**src/rtl/fp_arb_pkg.sv**
```systemverilog
// Shared state encoding, FP custom-instruction opcodes and width helper for the FP unit arbiter.
package fp_arb_pkg;

   typedef enum logic [2:0] {
      ST_IDLE  = 3'd0,
      ST_ISSUE = 3'd1,
      ST_WAIT  = 3'd2,
      ST_RESP  = 3'd3,
      ST_ABORT = 3'd4
   } arb_state_t;

   localparam logic [7:0] FP_OP_MUL = 8'd252;
   localparam logic [7:0] FP_OP_ADD = 8'd253;
   localparam logic [7:0] FP_OP_SUB = 8'd254;
   localparam logic [7:0] FP_OP_DIV = 8'd255;

   // Bits needed to hold 0..value-1, never less than one.
   function automatic int clog2(input int value);
      int w;
      w = 1;
      while ((1 << w) < value) w++;
      return w;
   endfunction

endpackage

```
**src/rtl/rr_arbiter.sv**
```systemverilog
// Combinational round-robin pick: first asserted request at or after ptr, wrapping.
module rr_arbiter
   import fp_arb_pkg::*;
#(
   parameter int NUM_REQ = 4,
   parameter int IDX_W   = clog2(NUM_REQ)
) (
   input  logic [NUM_REQ-1:0] req,
   input  logic [IDX_W-1:0]   ptr,
   output logic [NUM_REQ-1:0] grant,
   output logic [IDX_W-1:0]   idx,
   output logic               any
);

   always_comb begin
      int               slot;
      logic [IDX_W-1:0] s;
      grant = '0;
      idx   = '0;
      any   = 1'b0;
      slot  = 0;
      s     = '0;
      for (int k = 0; k < NUM_REQ; k++) begin
         slot = int'(ptr) + k;
         if (slot >= NUM_REQ) slot = slot - NUM_REQ;
         s = IDX_W'(slot);
         if (!any && req[s]) begin
            any      = 1'b1;
            grant[s] = 1'b1;
            idx      = s;
         end
      end
   end

endmodule

```
**src/rtl/fp_unit_arbiter.sv**
```systemverilog
// Round-robin sharing of one start/done FP custom-instruction unit between NUM_REQ requesters,
// with a saturating watchdog that aborts and resets a hung unit.
module fp_unit_arbiter
   import fp_arb_pkg::*;
#(
   parameter int NUM_REQ     = 4,
   parameter int DATA_W      = 32,
   parameter int OP_W        = 8,
   parameter int TIMEOUT_CYC = 255
) (
   input  logic                      clk,
   input  logic                      reset,
   input  logic [NUM_REQ-1:0]        req_valid,
   output logic [NUM_REQ-1:0]        req_ready,
   input  logic [NUM_REQ*DATA_W-1:0] req_dataa,
   input  logic [NUM_REQ*DATA_W-1:0] req_datab,
   input  logic [NUM_REQ*OP_W-1:0]   req_n,
   output logic [NUM_REQ-1:0]        rsp_valid,
   output logic [DATA_W-1:0]         rsp_result,
   output logic                      rsp_error,
   output logic                      fpu_clk_en,
   output logic                      fpu_start,
   output logic                      fpu_reset,
   output logic [DATA_W-1:0]         fpu_dataa,
   output logic [DATA_W-1:0]         fpu_datab,
   output logic [OP_W-1:0]           fpu_n,
   input  logic                      fpu_done,
   input  logic [DATA_W-1:0]         fpu_result,
   output logic [2:0]                dbg_state,
   output logic [clog2(NUM_REQ)-1:0] dbg_rr_ptr
);

   localparam int IDX_W = clog2(NUM_REQ);
   localparam int WD_W  = clog2(TIMEOUT_CYC + 1);
   localparam logic [WD_W-1:0]  WD_LAST  = WD_W'(TIMEOUT_CYC - 1);
   localparam logic [WD_W-1:0]  WD_MAX   = WD_W'(TIMEOUT_CYC);
   localparam logic [IDX_W-1:0] IDX_LAST = IDX_W'(NUM_REQ - 1);

   arb_state_t         state, state_nx;
   logic [IDX_W-1:0]   rr_ptr, gnt_idx, arb_idx;
   logic [NUM_REQ-1:0] arb_grant;
   logic               arb_any;
   logic [DATA_W-1:0]  a_q, b_q, res_q, sel_a, sel_b;
   logic [OP_W-1:0]    n_q, sel_n;
   logic [WD_W-1:0]    wd_cnt;

   rr_arbiter #(.NUM_REQ(NUM_REQ), .IDX_W(IDX_W)) u_rr (
      .req   (req_valid),
      .ptr   (rr_ptr),
      .grant (arb_grant),
      .idx   (arb_idx),
      .any   (arb_any)
   );

   always_comb begin
      sel_a = '0;
      sel_b = '0;
      sel_n = '0;
      for (int i = 0; i < NUM_REQ; i++) begin
         sel_a = sel_a | (req_dataa[i*DATA_W +: DATA_W] & {DATA_W{arb_grant[i]}});
         sel_b = sel_b | (req_datab[i*DATA_W +: DATA_W] & {DATA_W{arb_grant[i]}});
         sel_n = sel_n | (req_n[i*OP_W +: OP_W] & {OP_W{arb_grant[i]}});
      end
   end

   always_ff @(posedge clk or posedge reset) begin
      if (reset) begin
         state   <= ST_IDLE;
         rr_ptr  <= '0;
         gnt_idx <= '0;
         a_q     <= '0;
         b_q     <= '0;
         n_q     <= '0;
         res_q   <= '0;
         wd_cnt  <= '0;
      end else begin
         state <= state_nx;
         case (state)
            ST_IDLE: if (arb_any) begin
               gnt_idx <= arb_idx;
               a_q     <= sel_a;
               b_q     <= sel_b;
               n_q     <= sel_n;
            end
            ST_ISSUE: begin
               wd_cnt <= '0;
               if (fpu_done) res_q <= fpu_result;
            end
            ST_WAIT: begin
               if (fpu_done) res_q <= fpu_result;
               else if (wd_cnt != WD_MAX) wd_cnt <= wd_cnt + 1'b1;
            end
            ST_RESP, ST_ABORT: rr_ptr <= (gnt_idx == IDX_LAST) ? '0 : gnt_idx + 1'b1;
            default: ;
         endcase
      end
   end

   // Handshake: a requester holds req_valid and operands until its one-cycle req_ready pulse
   // (issued in ISSUE, when operands are already latched) and drops valid the next cycle; the
   // owner then receives exactly one rsp_valid pulse, with rsp_error marking a watchdog abort.
   always_comb begin
      state_nx   = state;
      req_ready  = '0;
      rsp_valid  = '0;
      rsp_result = '0;
      rsp_error  = 1'b0;
      fpu_clk_en = 1'b0;
      fpu_start  = 1'b0;
      case (state)
         ST_IDLE: if (arb_any) state_nx = ST_ISSUE;
         ST_ISSUE: begin
            req_ready[gnt_idx] = 1'b1;
            fpu_start          = 1'b1;
            fpu_clk_en         = 1'b1;
            state_nx           = fpu_done ? ST_RESP : ST_WAIT;
         end
         ST_WAIT: begin
            fpu_clk_en = 1'b1;
            if (fpu_done)              state_nx = ST_RESP;
            else if (wd_cnt == WD_LAST) state_nx = ST_ABORT;
         end
         ST_RESP: begin
            rsp_valid[gnt_idx] = 1'b1;
            rsp_result         = res_q;
            state_nx           = ST_IDLE;
         end
         ST_ABORT: begin
            rsp_valid[gnt_idx] = 1'b1;
            rsp_error          = 1'b1;
            state_nx           = ST_IDLE;
         end
         default: state_nx = ST_IDLE;
      endcase
   end

   assign fpu_reset  = reset | (state == ST_ABORT);
   assign fpu_dataa  = a_q;
   assign fpu_datab  = b_q;
   assign fpu_n      = n_q;
   assign dbg_state  = state;
   assign dbg_rr_ptr = rr_ptr;

endmodule
```
**config.mk**
```make
export PLATFORM = ihp-sg13g2
export DESIGN_NAME = fp_unit_arbiter
export DESIGN_NICKNAME = d
export VERILOG_FILES = /design/src/rtl/fp_arb_pkg.sv /design/src/rtl/rr_arbiter.sv /design/src/rtl/fp_unit_arbiter.sv
export SDC_FILE = /design/constraint.sdc
export NUM_CORES = 1
export LEC_CHECK = 0
export ABC_AREA = 1
export BUFFER_PORTS_ARGS = -buffer_cell sg13g2_buf_2
export CAP_MARGIN = 15
export CORE_MARGIN = 20
export CORE_UTILIZATION = 35
export DETAILED_ROUTE_END_ITERATION = 8
export GPL_ROUTABILITY_DRIVEN = 0
export PLACE_DENSITY = 0.73
export SYNTH_ARGS = -nofsm -noshare
export SYNTH_HDL_FRONTEND = slang
export SYNTH_HIERARCHICAL = 1
export SYNTH_SLANG_ARGS = --single-unit
```
**constraint.sdc**
```tcl
create_clock -name clk -period 3.15 [get_ports clk]
set_input_delay 0.315 -clock clk [delete_from_list [all_inputs] [get_ports clk]]
set_output_delay 0.315 -clock clk [all_outputs]
set_load 0.03 [all_outputs]
```
* Word level (Yosys, flattened, before mapping)
Cells that the tools add are included.
** Word-level totals
- Register bits :: 119
- Input bits :: 327
- Output and inout bits :: 121
- Logic and storage cells :: 135
** Operators by class
- Add/sub/neg operators :: 9
- $lt $le $gt $ge :: 14
- Equal/unequal tests :: 11
- Muxes and demuxes :: 49
- Bitwise logic cells :: 25
- Reductions and logical operators :: 19
** Operators by type and width (count)
- $and A32 B32 Y32 :: 8
- $or A32 B32 Y32 :: 6
- $and A8 B8 Y8 :: 4
- $mux W32 :: 1
- $mux W4 :: 6
- $or A8 B8 Y8 :: 3
- $mux W2 :: 9
- $mux W1 :: 17
- $mux W8 :: 2
- $pmux W8 S2 :: 1
- $lt A2 B3 Y1 const B :: 5
- $or A4 B4 Y4 :: 3
- $demux W1 S2 :: 5
- $ge A2 B1 Y1 const B :: 5
- $ge A3 B3 Y1 const B :: 3
- $mux W3 :: 3
- $pmux W3 S3 :: 1
- $add A8 B1 Y8 const B :: 1
- $bmux W1 S2 :: 4
- $eq A8 B8 Y1 const B :: 1
- $logic_and A1 B1 Y1 :: 8
- $ne A8 B8 Y1 const B :: 1
- $sub A2 B1 Y2 const B :: 4
- $add A2 B2 Y3 const B :: 2
- 16 further kinds :: 24

* Logic depth before layout (Yosys ltp)
Gate-level depths: netlist of run 1.
- Depth after elaboration :: 18
- Mapped depth :: 15

* By module
The synthesis of run 1 kept the hierarchy.
** Modules (own cells, without submodules)
- fp_unit_arbiter :: times used 1, cells each 835, area an instance 12497.6 µm², seq. area each 5829.7 µm²
- rr_arbiter :: times used 1, cells each 91, area an instance 820.0 µm², seq. area each 0.0 µm²

* Least setup slack after synthesis of run 1
OpenSTA, ideal clock, no wires.
- Path type :: input-to-output
- From :: in reset
- To :: out fpu_reset
- Data arrival time :: 2.682 ns
- Setup slack :: 0.153 ns
- Stages on the path :: 2
- Buffers on the path :: 0
- Path through :: inv_1 nand2_1
** On the way
- Longest elaborated chain between the ends :: 1
** Ends and longest elaborated chain
- start, declared :: RTL line fp_unit_arbiter.sv:12 : input logic reset,
- $or A1 B1 Y1 :: RTL line fp_unit_arbiter.sv:137 : assign fpu_reset = reset | (state == ST_ABORT);
- end, declared :: RTL line fp_unit_arbiter.sv:23 : output logic fpu_reset,
No other way between the ends.

* Final worst setup path of run 1
- From :: reg rr_ptr[0] (netlist: dbg_rr_ptr[0])
- To :: reg b_q[21] (netlist: fpu_datab[21])
** On the way
- Longest elaborated chain between the ends :: 18
- Elaborated cells on any way between the ends :: 68
** Ends and longest elaborated chain
- start, declared :: RTL line fp_unit_arbiter.sv:40 : logic [IDX_W-1:0] rr_ptr, gnt_idx, arb_idx;
- start signal, assigned :: RTL line fp_unit_arbiter.sv:93 : ST_RESP, ST_ABORT: rr_ptr <= (gnt_idx == IDX_LAST) ? '0 : gnt_idx + 1'b1;
- parallel branches: the longest is 13 deep, another holds $add A2 B1 Y3
- $mux W4 * :: RTL line rr_arbiter.sv:27 : if (!any && req[s]) begin
- via arb_grant[0] :: RTL line fp_unit_arbiter.sv:41 : logic [NUM_REQ-1:0] arb_grant;
- $and A32 B32 Y32 * :: RTL line fp_unit_arbiter.sv:61 : sel_b = sel_b | (req_datab[i*DATA_W +: DATA_W] & {DATA_W{arb_grant[i]}});
- $or A32 B32 Y32 * (3 in a row) :: RTL line fp_unit_arbiter.sv:61
- end signal, assigned :: RTL line fp_unit_arbiter.sv:82 : b_q <= sel_b;
- end, declared :: RTL line fp_unit_arbiter.sv:43 : logic [DATA_W-1:0] a_q, b_q, res_q, sel_a, sel_b;
Mark *: on every way through the listed nets, which the timed path passes. The select of a mux whose other input is x is not followed.
A chain may end at the register's enable or synchronous reset.

==> results of run 1 <==
## kinds of logic after synthesis
| kind of cell | share of synthesized area (%) |
|---|---|
| DFF | 43.8 |
| and+or+nand+nor | 34.4 |
| AOI/OAI and AO/OA | 3.36 |
| xor gates and xnor gates | 0.327 |
| muxes | 9.81 |
| buffers and inverters | 8.32 |
## state kept, by name (all words and copies together), names as in the netlist
name	flops
fpu_dataa	32
wd_cnt	8
dbg_state	3
fpu_datab	32
dbg_rr_ptr	2
gnt_idx	2
res_q	32
fpu_n	8
## how the worst max path moves through the flow
stage | slack [ns] | depth (start not counted) | to
floorplan | 0.15 | 2 | fpu_reset
global placement | 0.83 | 16 | fpu_datab[31]$_DFFE_PP0P_
detailed placement | 0.73 | 16 | fpu_datab[21]$_DFFE_PP0P_
CTS | 0.72 | 16 | fpu_datab[21]$_DFFE_PP0P_
global route | 0.48 | 16 | fpu_datab[21]$_DFFE_PP0P_
finish | 0.74 | 17 | fpu_datab[21]$_DFFE_PP0P_
## stage by stage
stage | setup slack [ns] | utilization (%)
CTS | 0.724 | 51.3
floorplan | 0.153 | -
global route | 0.480 | 51.3
finish | 0.744 | 51.3
global placement | 0.834 | 47.1
detailed placement | 0.731 | 47.1
## routing by layer
metal | up-vias | wire length [µm] | part of all wire (%) | GRT usage, %
Metal2 | 3899 | 25100 | 55 | 28.2
Metal1 | 4205 | - | - | -
Metal3 | 240 | 18600 | 40 | 15.5
Metal4 | 6 | 2320 | 5.0 | 0.841
Metal5 | - | 28 | 0.061 | 0
## layout make-up
class / count / share of cell area, %
clock inverter: 9 / 0.259
timing repair buffer: 550 / 25.5
sequential: 119 / 30.8
clock buffer: 49 / 7.96
multi-input combinational: 693 / 33.7
inverter: 57 / 1.72
## power groups by stage
stage / combinational (mW) / clock [mW] / sequential (mW)
global route: 5.18 / 2.21 / 3.41
finish: 4.72 / 2.12 / 3.35
CTS: 4.75 / 2.13 / 3.36
detailed placement: 4.74 / 0 / 3.36
global placement: 4.66 / 0 / 3.34
floorplan: 2.91 / 0 / 3.76
## synthesized netlist by cell type, drive strengths merged
master / count / share of area (%)
a21oi: 29 / 2.0
a22oi: 2 / 0.16
buf: 57 / 5.9
dfrbpq: 119 / 44
inv: 57 / 2.4
mux2: 72 / 9.8
nand2: 372 / 21
nand2b: 5 / 0.34
nand3: 22 / 1.5
nand3b: 1 / 0.095
nand4: 72 / 5.9
nor2: 70 / 4.1
nor2b: 19 / 1.3
nor3: 8 / 0.54
o21ai: 18 / 1.2
xnor2: 2 / 0.22
xor2: 1 / 0.11
## critical path: stages (launching register included)
cell and delay [ns]:
dfrbpq_1 0.29, buf_1 0.21, buf_1 0.18, nand2_1 0.10, inv_1 0.05, nor2_1 0.04
nand2_2 0.03, nand2_2 0.12, nand2_2 0.09, nor2b_1 0.05, nor2_1 0.06, nand2_1 0.27
buf_4 0.19, buf_1 0.12, buf_1 0.13, nand2_1 0.05, nand4_1 0.14, mux2_1 0.16
==> impl_metrics.py, run 1 <==
metrics = {
    "pwr": {
        "pwr-share-clk_pct": 20.8,
        "seq_power_share_pct": 32.9,
        "power_per_cell_area_mw_per_mm2": 539,
        "swShare_pct": 36.4,
        "ir_drop_mv": 13.7,
        "combPwrFrac_pct": 46.3,
        "switchingPower_mw": 3.70,
        "power_mw": 10.2,
        "internal_power_mw": 6.48,
        "leakagePower_nw": 1240,
    },
    "clocking": {
        "cts_setup_buffers": 0,
        "post_cts_resized": 0,
        "cts_made_buffers": 49,
        "clock-root-buffer": "buf_8",
        "hold_buffers": 0,
        "clock-sinks": 119,
        "cts_tree": "done",
        "clk_pin_slew_ns": 0.02,
        "insertion_delay_ns": 0.36,
        "cts_buffer_depth": 3,
        "htreeDepth": 5,
    },
    "sta": {
        "whs_ns": 0.126,
        "clock_skew_ns": 0.00475,
        "maxSlewViolCount": 0,
        "drv_fanout": 1,
        "hold_viol": 0,
        "tightest_slew_ns": 0.376,
        "fin_setup_tns_ns": 0,
        "period_minus_slack_ns": 2.41,
        "fmax_mhz": 416,
        "post-route-period-util_pct": 76.4,
        "setup_viol": 0,
        "relSlewSlack_pct": 85.0,
        "rsz0062_at_grt": "false",
    },
    "route": {
        "drtAntennaViolNets": 0,
        "vias_per_cell": 5.65,
        "wl_um": 46100,
        "drt_iter0_markers": 463,
        "dr.pass1.iters": 5,
        "route.detailed.drc": 0,
        "vias": 8350,
        "wl_per_cell_um": 31.2,
    },
    "hold_path": {
        "min_to": "res_q[2]$_DFFE_PP0P_",
        "hp-start": "fpu_result[2]",
        "min_path_type": "primary input to register",
        "holdPathStages": 3,
    },
    "outcome": {
        "violations": "fanout limit",
        "status": "finished with violations",
    },
    "die": {
        "pin_count": 448,
        "start_util_pct": 36.2,
        "fp.dieW_um": 235,
        "core_mm2": 0.0368,
        "rows": 50,
        "dieArea_mm2": 0.0553,
        "num_tap_cells": 0,
        "fp.dieH_um": 235,
    },
    "final_layout": {
        "num-fill-cells": 2213,
        "syn2layout_area_growth_pct": 41.9,
        "final_common_cell": "buf_2",
        "fin_cells": 1477,
        "antenna-diode-count": 0,
        "mostFrequentLayoutCells": "buf_2, nand2_1, dfrbpq_1, buf_1",
        "final_area_mm2": 0.0189,
        "final_nets": 1797,
        "drive_gt1_share_pct": 35.6,
        "seqCellArea_mm2": 0.00583,
        "multi_input_area_mm2": 0.00638,
    },
    "synth": {
        "synth.distinct_cells": 24,
        "ys_seq_area_share_pct": 43.8,
        "syn_area_mm2": 0.0133,
        "yosysWarnings": 4,
        "syn_avg_cell_area_um2": 14.4,
        "synth_seq_cells": 119,
        "syn-num-nets": 1253,
        "synth_cells": 926,
    },
    "place": {
        "placedCellCount": 1419,
        "dp.final_hpwl_um": 39400,
        "io_buffers": 447,
        "place_area_mm2": 0.0173,
    },
    "critical_path": {
        "cp.arrival_ns": 2.64,
        "worstReg2RegEnd": "fpu_datab[21]$_DFFE_PP0P_",
        "critPathCaptureType": "register",
        "r2r_cells": 17,
        "r2r_slack_ns": 0.74,
        "cp.required_ns": 3.39,
        "critical_path_class": "register to register",
        "r2r-start": "dbg_rr_ptr[0]$_DFFE_PP0P_",
        "start_kind": "register",
        "timing.critical_path.from": "dbg_rr_ptr[0]$_DFFE_PP0P_",
        "crit_fanout": 8,
    },
    "job": {
        "cap_violations": 0,
    },
    "global_route": {
        "grt_antenna_before_repair": 0,
        "grt_max_degree": 17,
        "grt_overflow": 0,
        "grt_pass1_wl_um": 66100,
        "first_global_vias": 8560,
        "grt_use_total_pct": 10.8,
    },
}
Power figures use the tool's default switching activity.
==> run 2, diff against run 1 <==
PLACE_DENSITY = 0.75   (was 0.73)
clock period = 2 ns   (was 3.15 ns; I/O delays follow)
==> run 2 against run 1 <==
Effect of this change: largest cell class unchanged; sequential share of layout area fell by 0.83 points; core utilization rose by 1.4 points; critical path type unchanged; final cell count rose by 2.2%; fmax rose by 33%; largest power group unchanged; the flow still finishes with violations (fanout limit).
==> impl_metrics.py, run 2 (same netlist as run 1, synthesis figures left out) <==
metrics = {
    "outcome": {
        "status": "finished with violations",
        "violations": "fanout limit",
    },
    "job": {
        "cap_violations": 0,
    },
    "critical_path": {
        "worstReg2RegEnd": "fpu_dataa[8]$_DFFE_PP0P_",
        "cp.arrival_ns": 2.05,
        "critPathCaptureType": "register",
        "r2r_cells": 13,
        "r2r-start": "dbg_rr_ptr[1]$_DFFE_PP0P_",
        "r2r_slack_ns": 0.20,
        "crit_fanout": 8,
        "cp.required_ns": 2.25,
        "start_kind": "register",
        "critical_path_class": "register to register",
    },
    "global_route": {
        "grt_overflow": 0,
        "grt_antenna_before_repair": 0,
        "grt_use_total_pct": 10.9,
        "grt_max_degree": 17,
        "first_global_vias": 8648,
        "grt_pass1_wl_um": 67400,
    },
    "place": {
        "dp.final_hpwl_um": 39500,
        "io_buffers": 447,
        "dp_slack_ns": 0.144,
        "place_area_mm2": 0.0175,
        "placedCellCount": 1430,
    },
    "sta": {
        "hold_viol": 0,
        "tightest_slew_ns": 0.302,
        "drv_fanout": 1,
        "whs_ns": 0.0182,
        "rsz0062_at_grt": "false",
        "setup_viol": 0,
        "period_minus_slack_ns": 1.80,
        "clock_skew_ns": 0.00682,
        "relSlewSlack_pct": 88.0,
        "fmax_mhz": 554,
        "post-route-period-util_pct": 90.2,
        "setup_slack_ns": 0.195,
        "maxSlewViolCount": 0,
        "fin_setup_tns_ns": 0,
    },
    "clocking": {
        "insertion_delay_ns": 0.37,
        "cts_made_buffers": 49,
        "clock-root-buffer": "buf_8",
        "clock-sinks": 119,
        "htreeDepth": 5,
        "cts_tree": "done",
        "clk_pin_slew_ns": 0.02,
        "cts_buffer_depth": 3,
    },
    "pwr": {
        "internal_power_mw": 10.4,
        "seq_power_share_pct": 32.5,
        "power_mw": 16.3,
        "combPwrFrac_pct": 47.1,
        "swShare_pct": 36.1,
        "ir_drop_mv": 24.3,
        "leakagePower_nw": 1230,
        "pwr-share-clk_pct": 20.4,
        "power_per_cell_area_mw_per_mm2": 839,
        "switchingPower_mw": 5.89,
    },
    "die": {
        "fp.dieH_um": 235,
        "num_tap_cells": 0,
        "rows": 50,
        "fp.dieW_um": 235,
        "dieArea_mm2": 0.0553,
        "core_mm2": 0.0368,
        "start_util_pct": 36.2,
        "pin_count": 448,
    },
    "route": {
        "wl_um": 46600,
        "dr.pass1.iters": 4,
        "drtAntennaViolNets": 0,
        "vias": 8489,
        "wl_metal2_um": 25200,
        "route.detailed.drc": 0,
        "dr.max_layer_used": "Metal4",
        "wl_metal4_um": 2090,
        "metal3_length_um": 19300,
        "vias_per_cell": 5.62,
        "drt_iter0_markers": 485,
        "wl_per_cell_um": 30.8,
    },
    "final_layout": {
        "final_nets": 1830,
        "final_common_cell": "buf_2",
        "fin_cells": 1510,
        "utilization_pct": 52.8,
        "drive_gt1_share_pct": 36.4,
        "antenna-diode-count": 0,
        "num-fill-cells": 2134,
        "mostFrequentLayoutCells": "buf_2, nand2_1, dfrbpq_1, buf_1",
        "syn2layout_area_growth_pct": 45.9,
        "final_area_mm2": 0.0194,
    },
    "hold_path": {
        "hp-start": "fpu_result[19]",
        "holdPathStages": 3,
        "min_path_type": "primary input to register",
        "min_to": "res_q[19]$_DFFE_PP0P_",
    },
}
## run 2: power by group through the flow
stage | Sequential (mW) | Clock [mW] | Combinational, mW
after floorplan | 5.91 | 0 | 4.58
after global placement | 5.28 | 0 | 7.49
after detailed placement | 5.31 | 0 | 7.62
after CTS | 5.30 | 3.35 | 7.67
after global routing | 5.39 | 3.49 | 8.42
final | 5.30 | 3.33 | 7.69
## run 2: critical path: stages, from the launching register on
cell and delay (ns):
dfrbpq_1 0.25, inv_1 0.12, a21oi_1 0.13, nand2_1 0.11, nand2_2 0.06, nor2_1 0.07
nand3_1 0.05, nand3_1 0.15, buf_8 0.13, buf_2 0.12, buf_1 0.15, nand2_1 0.06
nand4_1 0.14, mux2_1 0.14
## run 2: worst max-delay path by stage
stage	slack (ns)	startpoint	endpoint
after global placement	0.21	dbg_rr_ptr[0]$_DFFE_PP0P_	fpu_dataa[19]$_DFFE_PP0P_
after global routing	0.0008	dbg_rr_ptr[0]$_DFFE_PP0P_	fpu_dataa[8]$_DFFE_PP0P_
after floorplan	0.26	reset	fpu_reset
final	0.20	dbg_rr_ptr[1]$_DFFE_PP0P_	fpu_dataa[8]$_DFFE_PP0P_
after CTS	0.15	dbg_rr_ptr[0]$_DFFE_PP0P_	fpu_dataa[8]$_DFFE_PP0P_
after detailed placement	0.14	dbg_rr_ptr[0]$_DFFE_PP0P_	fpu_dataa[8]$_DFFE_PP0P_
## run 2: area by class of cell
type / count / area [µm²] / area share, %
clock buffers: 49 / 1500 / 7.74
clock inverters: 9 / 49.0 / 0.252
inverters: 57 / 327 / 1.68
multi-input cells: 693 / 6380 / 32.8
flip-flops and latches: 119 / 5830 / 30.0
repair buffers: 583 / 5340 / 27.5
## run 2: layer usage
metal / track usage [%] / vias up
Metal1: - / 4270
Metal2: 28.4 / 3946
Metal3: 16.0 / 273
Metal4: 0.778 / 0
Metal5: 0 / -
## run 2: repair_timing
item,in CTS,in global routing
setup buffers,0,3
hold buffers,18,1
setup endpoints to repair,0,37
resized for setup,0,1
hold endpoints to repair,18,1
==> run 3, diff against run 2 <==
RECOVER_POWER = 100   (was not set)
SETUP_SLACK_MARGIN = 0.3   (was not set)
clock period = 1.55 ns   (was 2 ns; I/O delays follow)
==> run 3 against run 2 <==
Effect of this change: the flow finishes with violations (fanout limit, setup timing); final cell count grew 8.9%; non-clock buffer count grew 134; setup slack lost 0.41 ns; sequential share of layout area shrank 5.4 points; critical path type unchanged; largest power group unchanged; final area up 22%; clock-buffer cell count did not move; first-iteration DRC count grew 47%; sequential power rose by 30%; combinational power increased by 110%; fmax grew 2.3%; sequential cell count did not move.
==> impl_metrics.py, run 3 (same netlist as run 1, synthesis figures left out) <==
metrics = {
    "outcome": {
        "status": "finished with violations",
        "violations": "fanout limit, setup timing",
    },
    "place": {
        "dp.final_hpwl_um": 40000,
        "place_area_mm2": 0.0181,
        "io_buffers": 447,
    },
    "critical_path": {
        "r2r_cells": 17,
        "crit_fanout": 7,
        "r2r-start": "dbg_rr_ptr[0]$_DFFE_PP0P_",
        "start_kind": "register",
        "critical_path_class": "register to register",
        "timing.critical_path.from": "dbg_rr_ptr[0]$_DFFE_PP0P_",
        "slowest_stage": "dfrbpq_2",
        "crit_chain": "buf_1 > buf_2 > nand2_2 > inv_2 > nor2_1 > nand2_2 > nand2_2 > buf_8 > nand3_1 > nand3_1 > buf_2 > buf_16 > buf_16 > buf_16 > nand2_2 > nand4_1 > mux2_1",
        "critPathCaptureType": "register",
        "cpPeakStageDelay_ns": 0.22,
        "r2r_slack_ns": -0.22,
        "worstReg2RegEnd": "fpu_dataa[28]$_DFFE_PP0P_",
        "cp.arrival_ns": 2.01,
        "cp.required_ns": 1.79,
        "cpMostUsedCell": "nand2_2",
    },
    "clocking": {
        "insertion_delay_ns": 0.37,
        "cts_tree": "done",
        "clk_pin_slew_ns": 0.02,
        "cts_buffer_depth": 3,
        "clock-root-buffer": "buf_8",
        "clock-sinks": 119,
        "htreeDepth": 5,
        "cts_made_buffers": 49,
    },
    "route": {
        "vias": 9756,
        "drtAntennaViolNets": 0,
        "wl_um": 55400,
        "vias_per_cell": 5.93,
        "dr.max_layer_used": "Metal5",
        "drt_iter0_markers": 711,
        "wl_metal2_um": 29700,
        "route.detailed.drc": 0,
        "dr.pass1.iters": 4,
        "wl_metal4_um": 4710,
        "metal3_length_um": 21000,
        "wl_per_cell_um": 33.7,
    },
    "sta": {
        "setup_viol": 73,
        "rsz0062_at_grt": "true",
        "relSlewSlack_pct": 88.9,
        "fin_setup_tns_ns": -9.48,
        "hold_viol": 0,
        "clock_skew_ns": 0.0121,
        "whs_ns": 0.0229,
        "setup_slack_ns": -0.215,
        "tightest_slew_ns": 0.279,
        "maxSlewViolCount": 0,
        "period_minus_slack_ns": 1.77,
        "drv_fanout": 1,
        "fmax_mhz": 567,
        "post-route-period-util_pct": 114,
    },
    "final_layout": {
        "final_common_cell": "buf_2",
        "mostFrequentLayoutCells": "buf_2, nand2_1, buf_1, nand2_2, dfrbpq_1",
        "syn2layout_area_growth_pct": 78.0,
        "drive_gt1_share_pct": 45.9,
        "final_nets": 1964,
        "num-fill-cells": 1815,
        "final_area_mm2": 0.0237,
        "antenna-diode-count": 0,
    },
    "hold_path": {
        "min_to": "dbg_state[1]$_DFFE_PP0P_",
        "min_path_type": "primary input to register",
        "holdPathStages": 3,
        "hp-start": "fpu_done",
    },
    "die": {
        "rows": 50,
        "num_tap_cells": 0,
        "core_mm2": 0.0368,
        "start_util_pct": 36.2,
        "fp.dieW_um": 235,
        "pin_count": 448,
        "dieArea_mm2": 0.0553,
        "fp.dieH_um": 235,
    },
    "global_route": {
        "grt_antenna_before_repair": 0,
        "first_global_vias": 9466,
        "grt_use_total_pct": 12.2,
        "grt_max_degree": 17,
        "grt_overflow": 0,
        "grt_pass1_wl_um": 74400,
    },
    "pwr": {
        "ir_drop_mv": 31.8,
        "power_per_cell_area_mw_per_mm2": 1160,
        "leakagePower_nw": 1080,
    },
    "job": {
        "cap_violations": 0,
    },
}
[run 3: worst max path at each step]
stage	endpoint	cells after the start
after floorplan	fpu_dataa[11]$_DFFE_PP0P_	14
after global routing	gnt_idx[1]$_DFFE_PP0P_	20
after global placement	fpu_dataa[31]$_DFFE_PP0P_	14
after CTS	fpu_dataa[17]$_DFFE_PP0P_	13
final	fpu_dataa[28]$_DFFE_PP0P_	17
after detailed placement	fpu_dataa[31]$_DFFE_PP0P_	14
[run 3: cell type report]
| cell class | instances | area (µm²) | share of cell area [%] |
|---|---|---|---|
| inverter | 57 | 357 | 1.51 |
| clock inverter | 9 | 49.0 | 0.207 |
| clock buffer | 49 | 1500 | 6.35 |
| timing repair buffer | 717 | 8910 | 37.6 |
| multi-input combinational | 693 | 7050 | 29.7 |
| sequential | 119 | 5840 | 24.6 |
[run 3: power breakdown]
| part | switching (mW) | total (mW) | internal, mW |
|---|---|---|---|
| Sequential | 0.545 | 6.87 | 6.32 |
| Combinational | 7.55 | 16.2 | 8.66 |
| Clock | 1.30 | 4.37 | 3.07 |
[run 3: timing repair]
action	CTS	global route
hold buffers	32	0
hold endpoints to repair	32	0
resized for setup	259	244
pin swaps	52	52
endpoints found under the setup margin	115	144
setup buffers	55	31
[run 3: per-layer routing]
| layer | global-route usage [%] | vias up |
|---|---|---|
| Metal5 | 0.0440 | - |
| Metal4 | 1.97 | 8 |
| Metal3 | 16.9 | 513 |
| Metal2 | 31.7 | 4681 |
| Metal1 | - | 4554 |
[run 3: critical path, delay by kind of cell, from the launching register on]
family | cells | cell delay, ns
AND/OR/NAND/NOR | 8 | 0.60
flip-flops | 1 | 0.22
multiplexers | 1 | 0.16
buffers and inverters | 8 | 0.67
[run 3: stage by stage]
| stage | utilization [%] | setup slack (ns) | total power [mW] | std cells |
|---|---|---|---|---|
| floorplan | - | 0.0547 | 13.6 | 926 |
| detailed placement | 49.1 | -0.179 | 17.5 | 1468 |
| global route | 64.3 | -0.320 | 28.7 | 1644 |
| global placement | 49.1 | -0.0963 | 17.3 | 1468 |
| finish | 64.3 | -0.215 | 27.5 | 1644 |
| CTS | 60.7 | -0.0654 | 24.9 | 1613 |
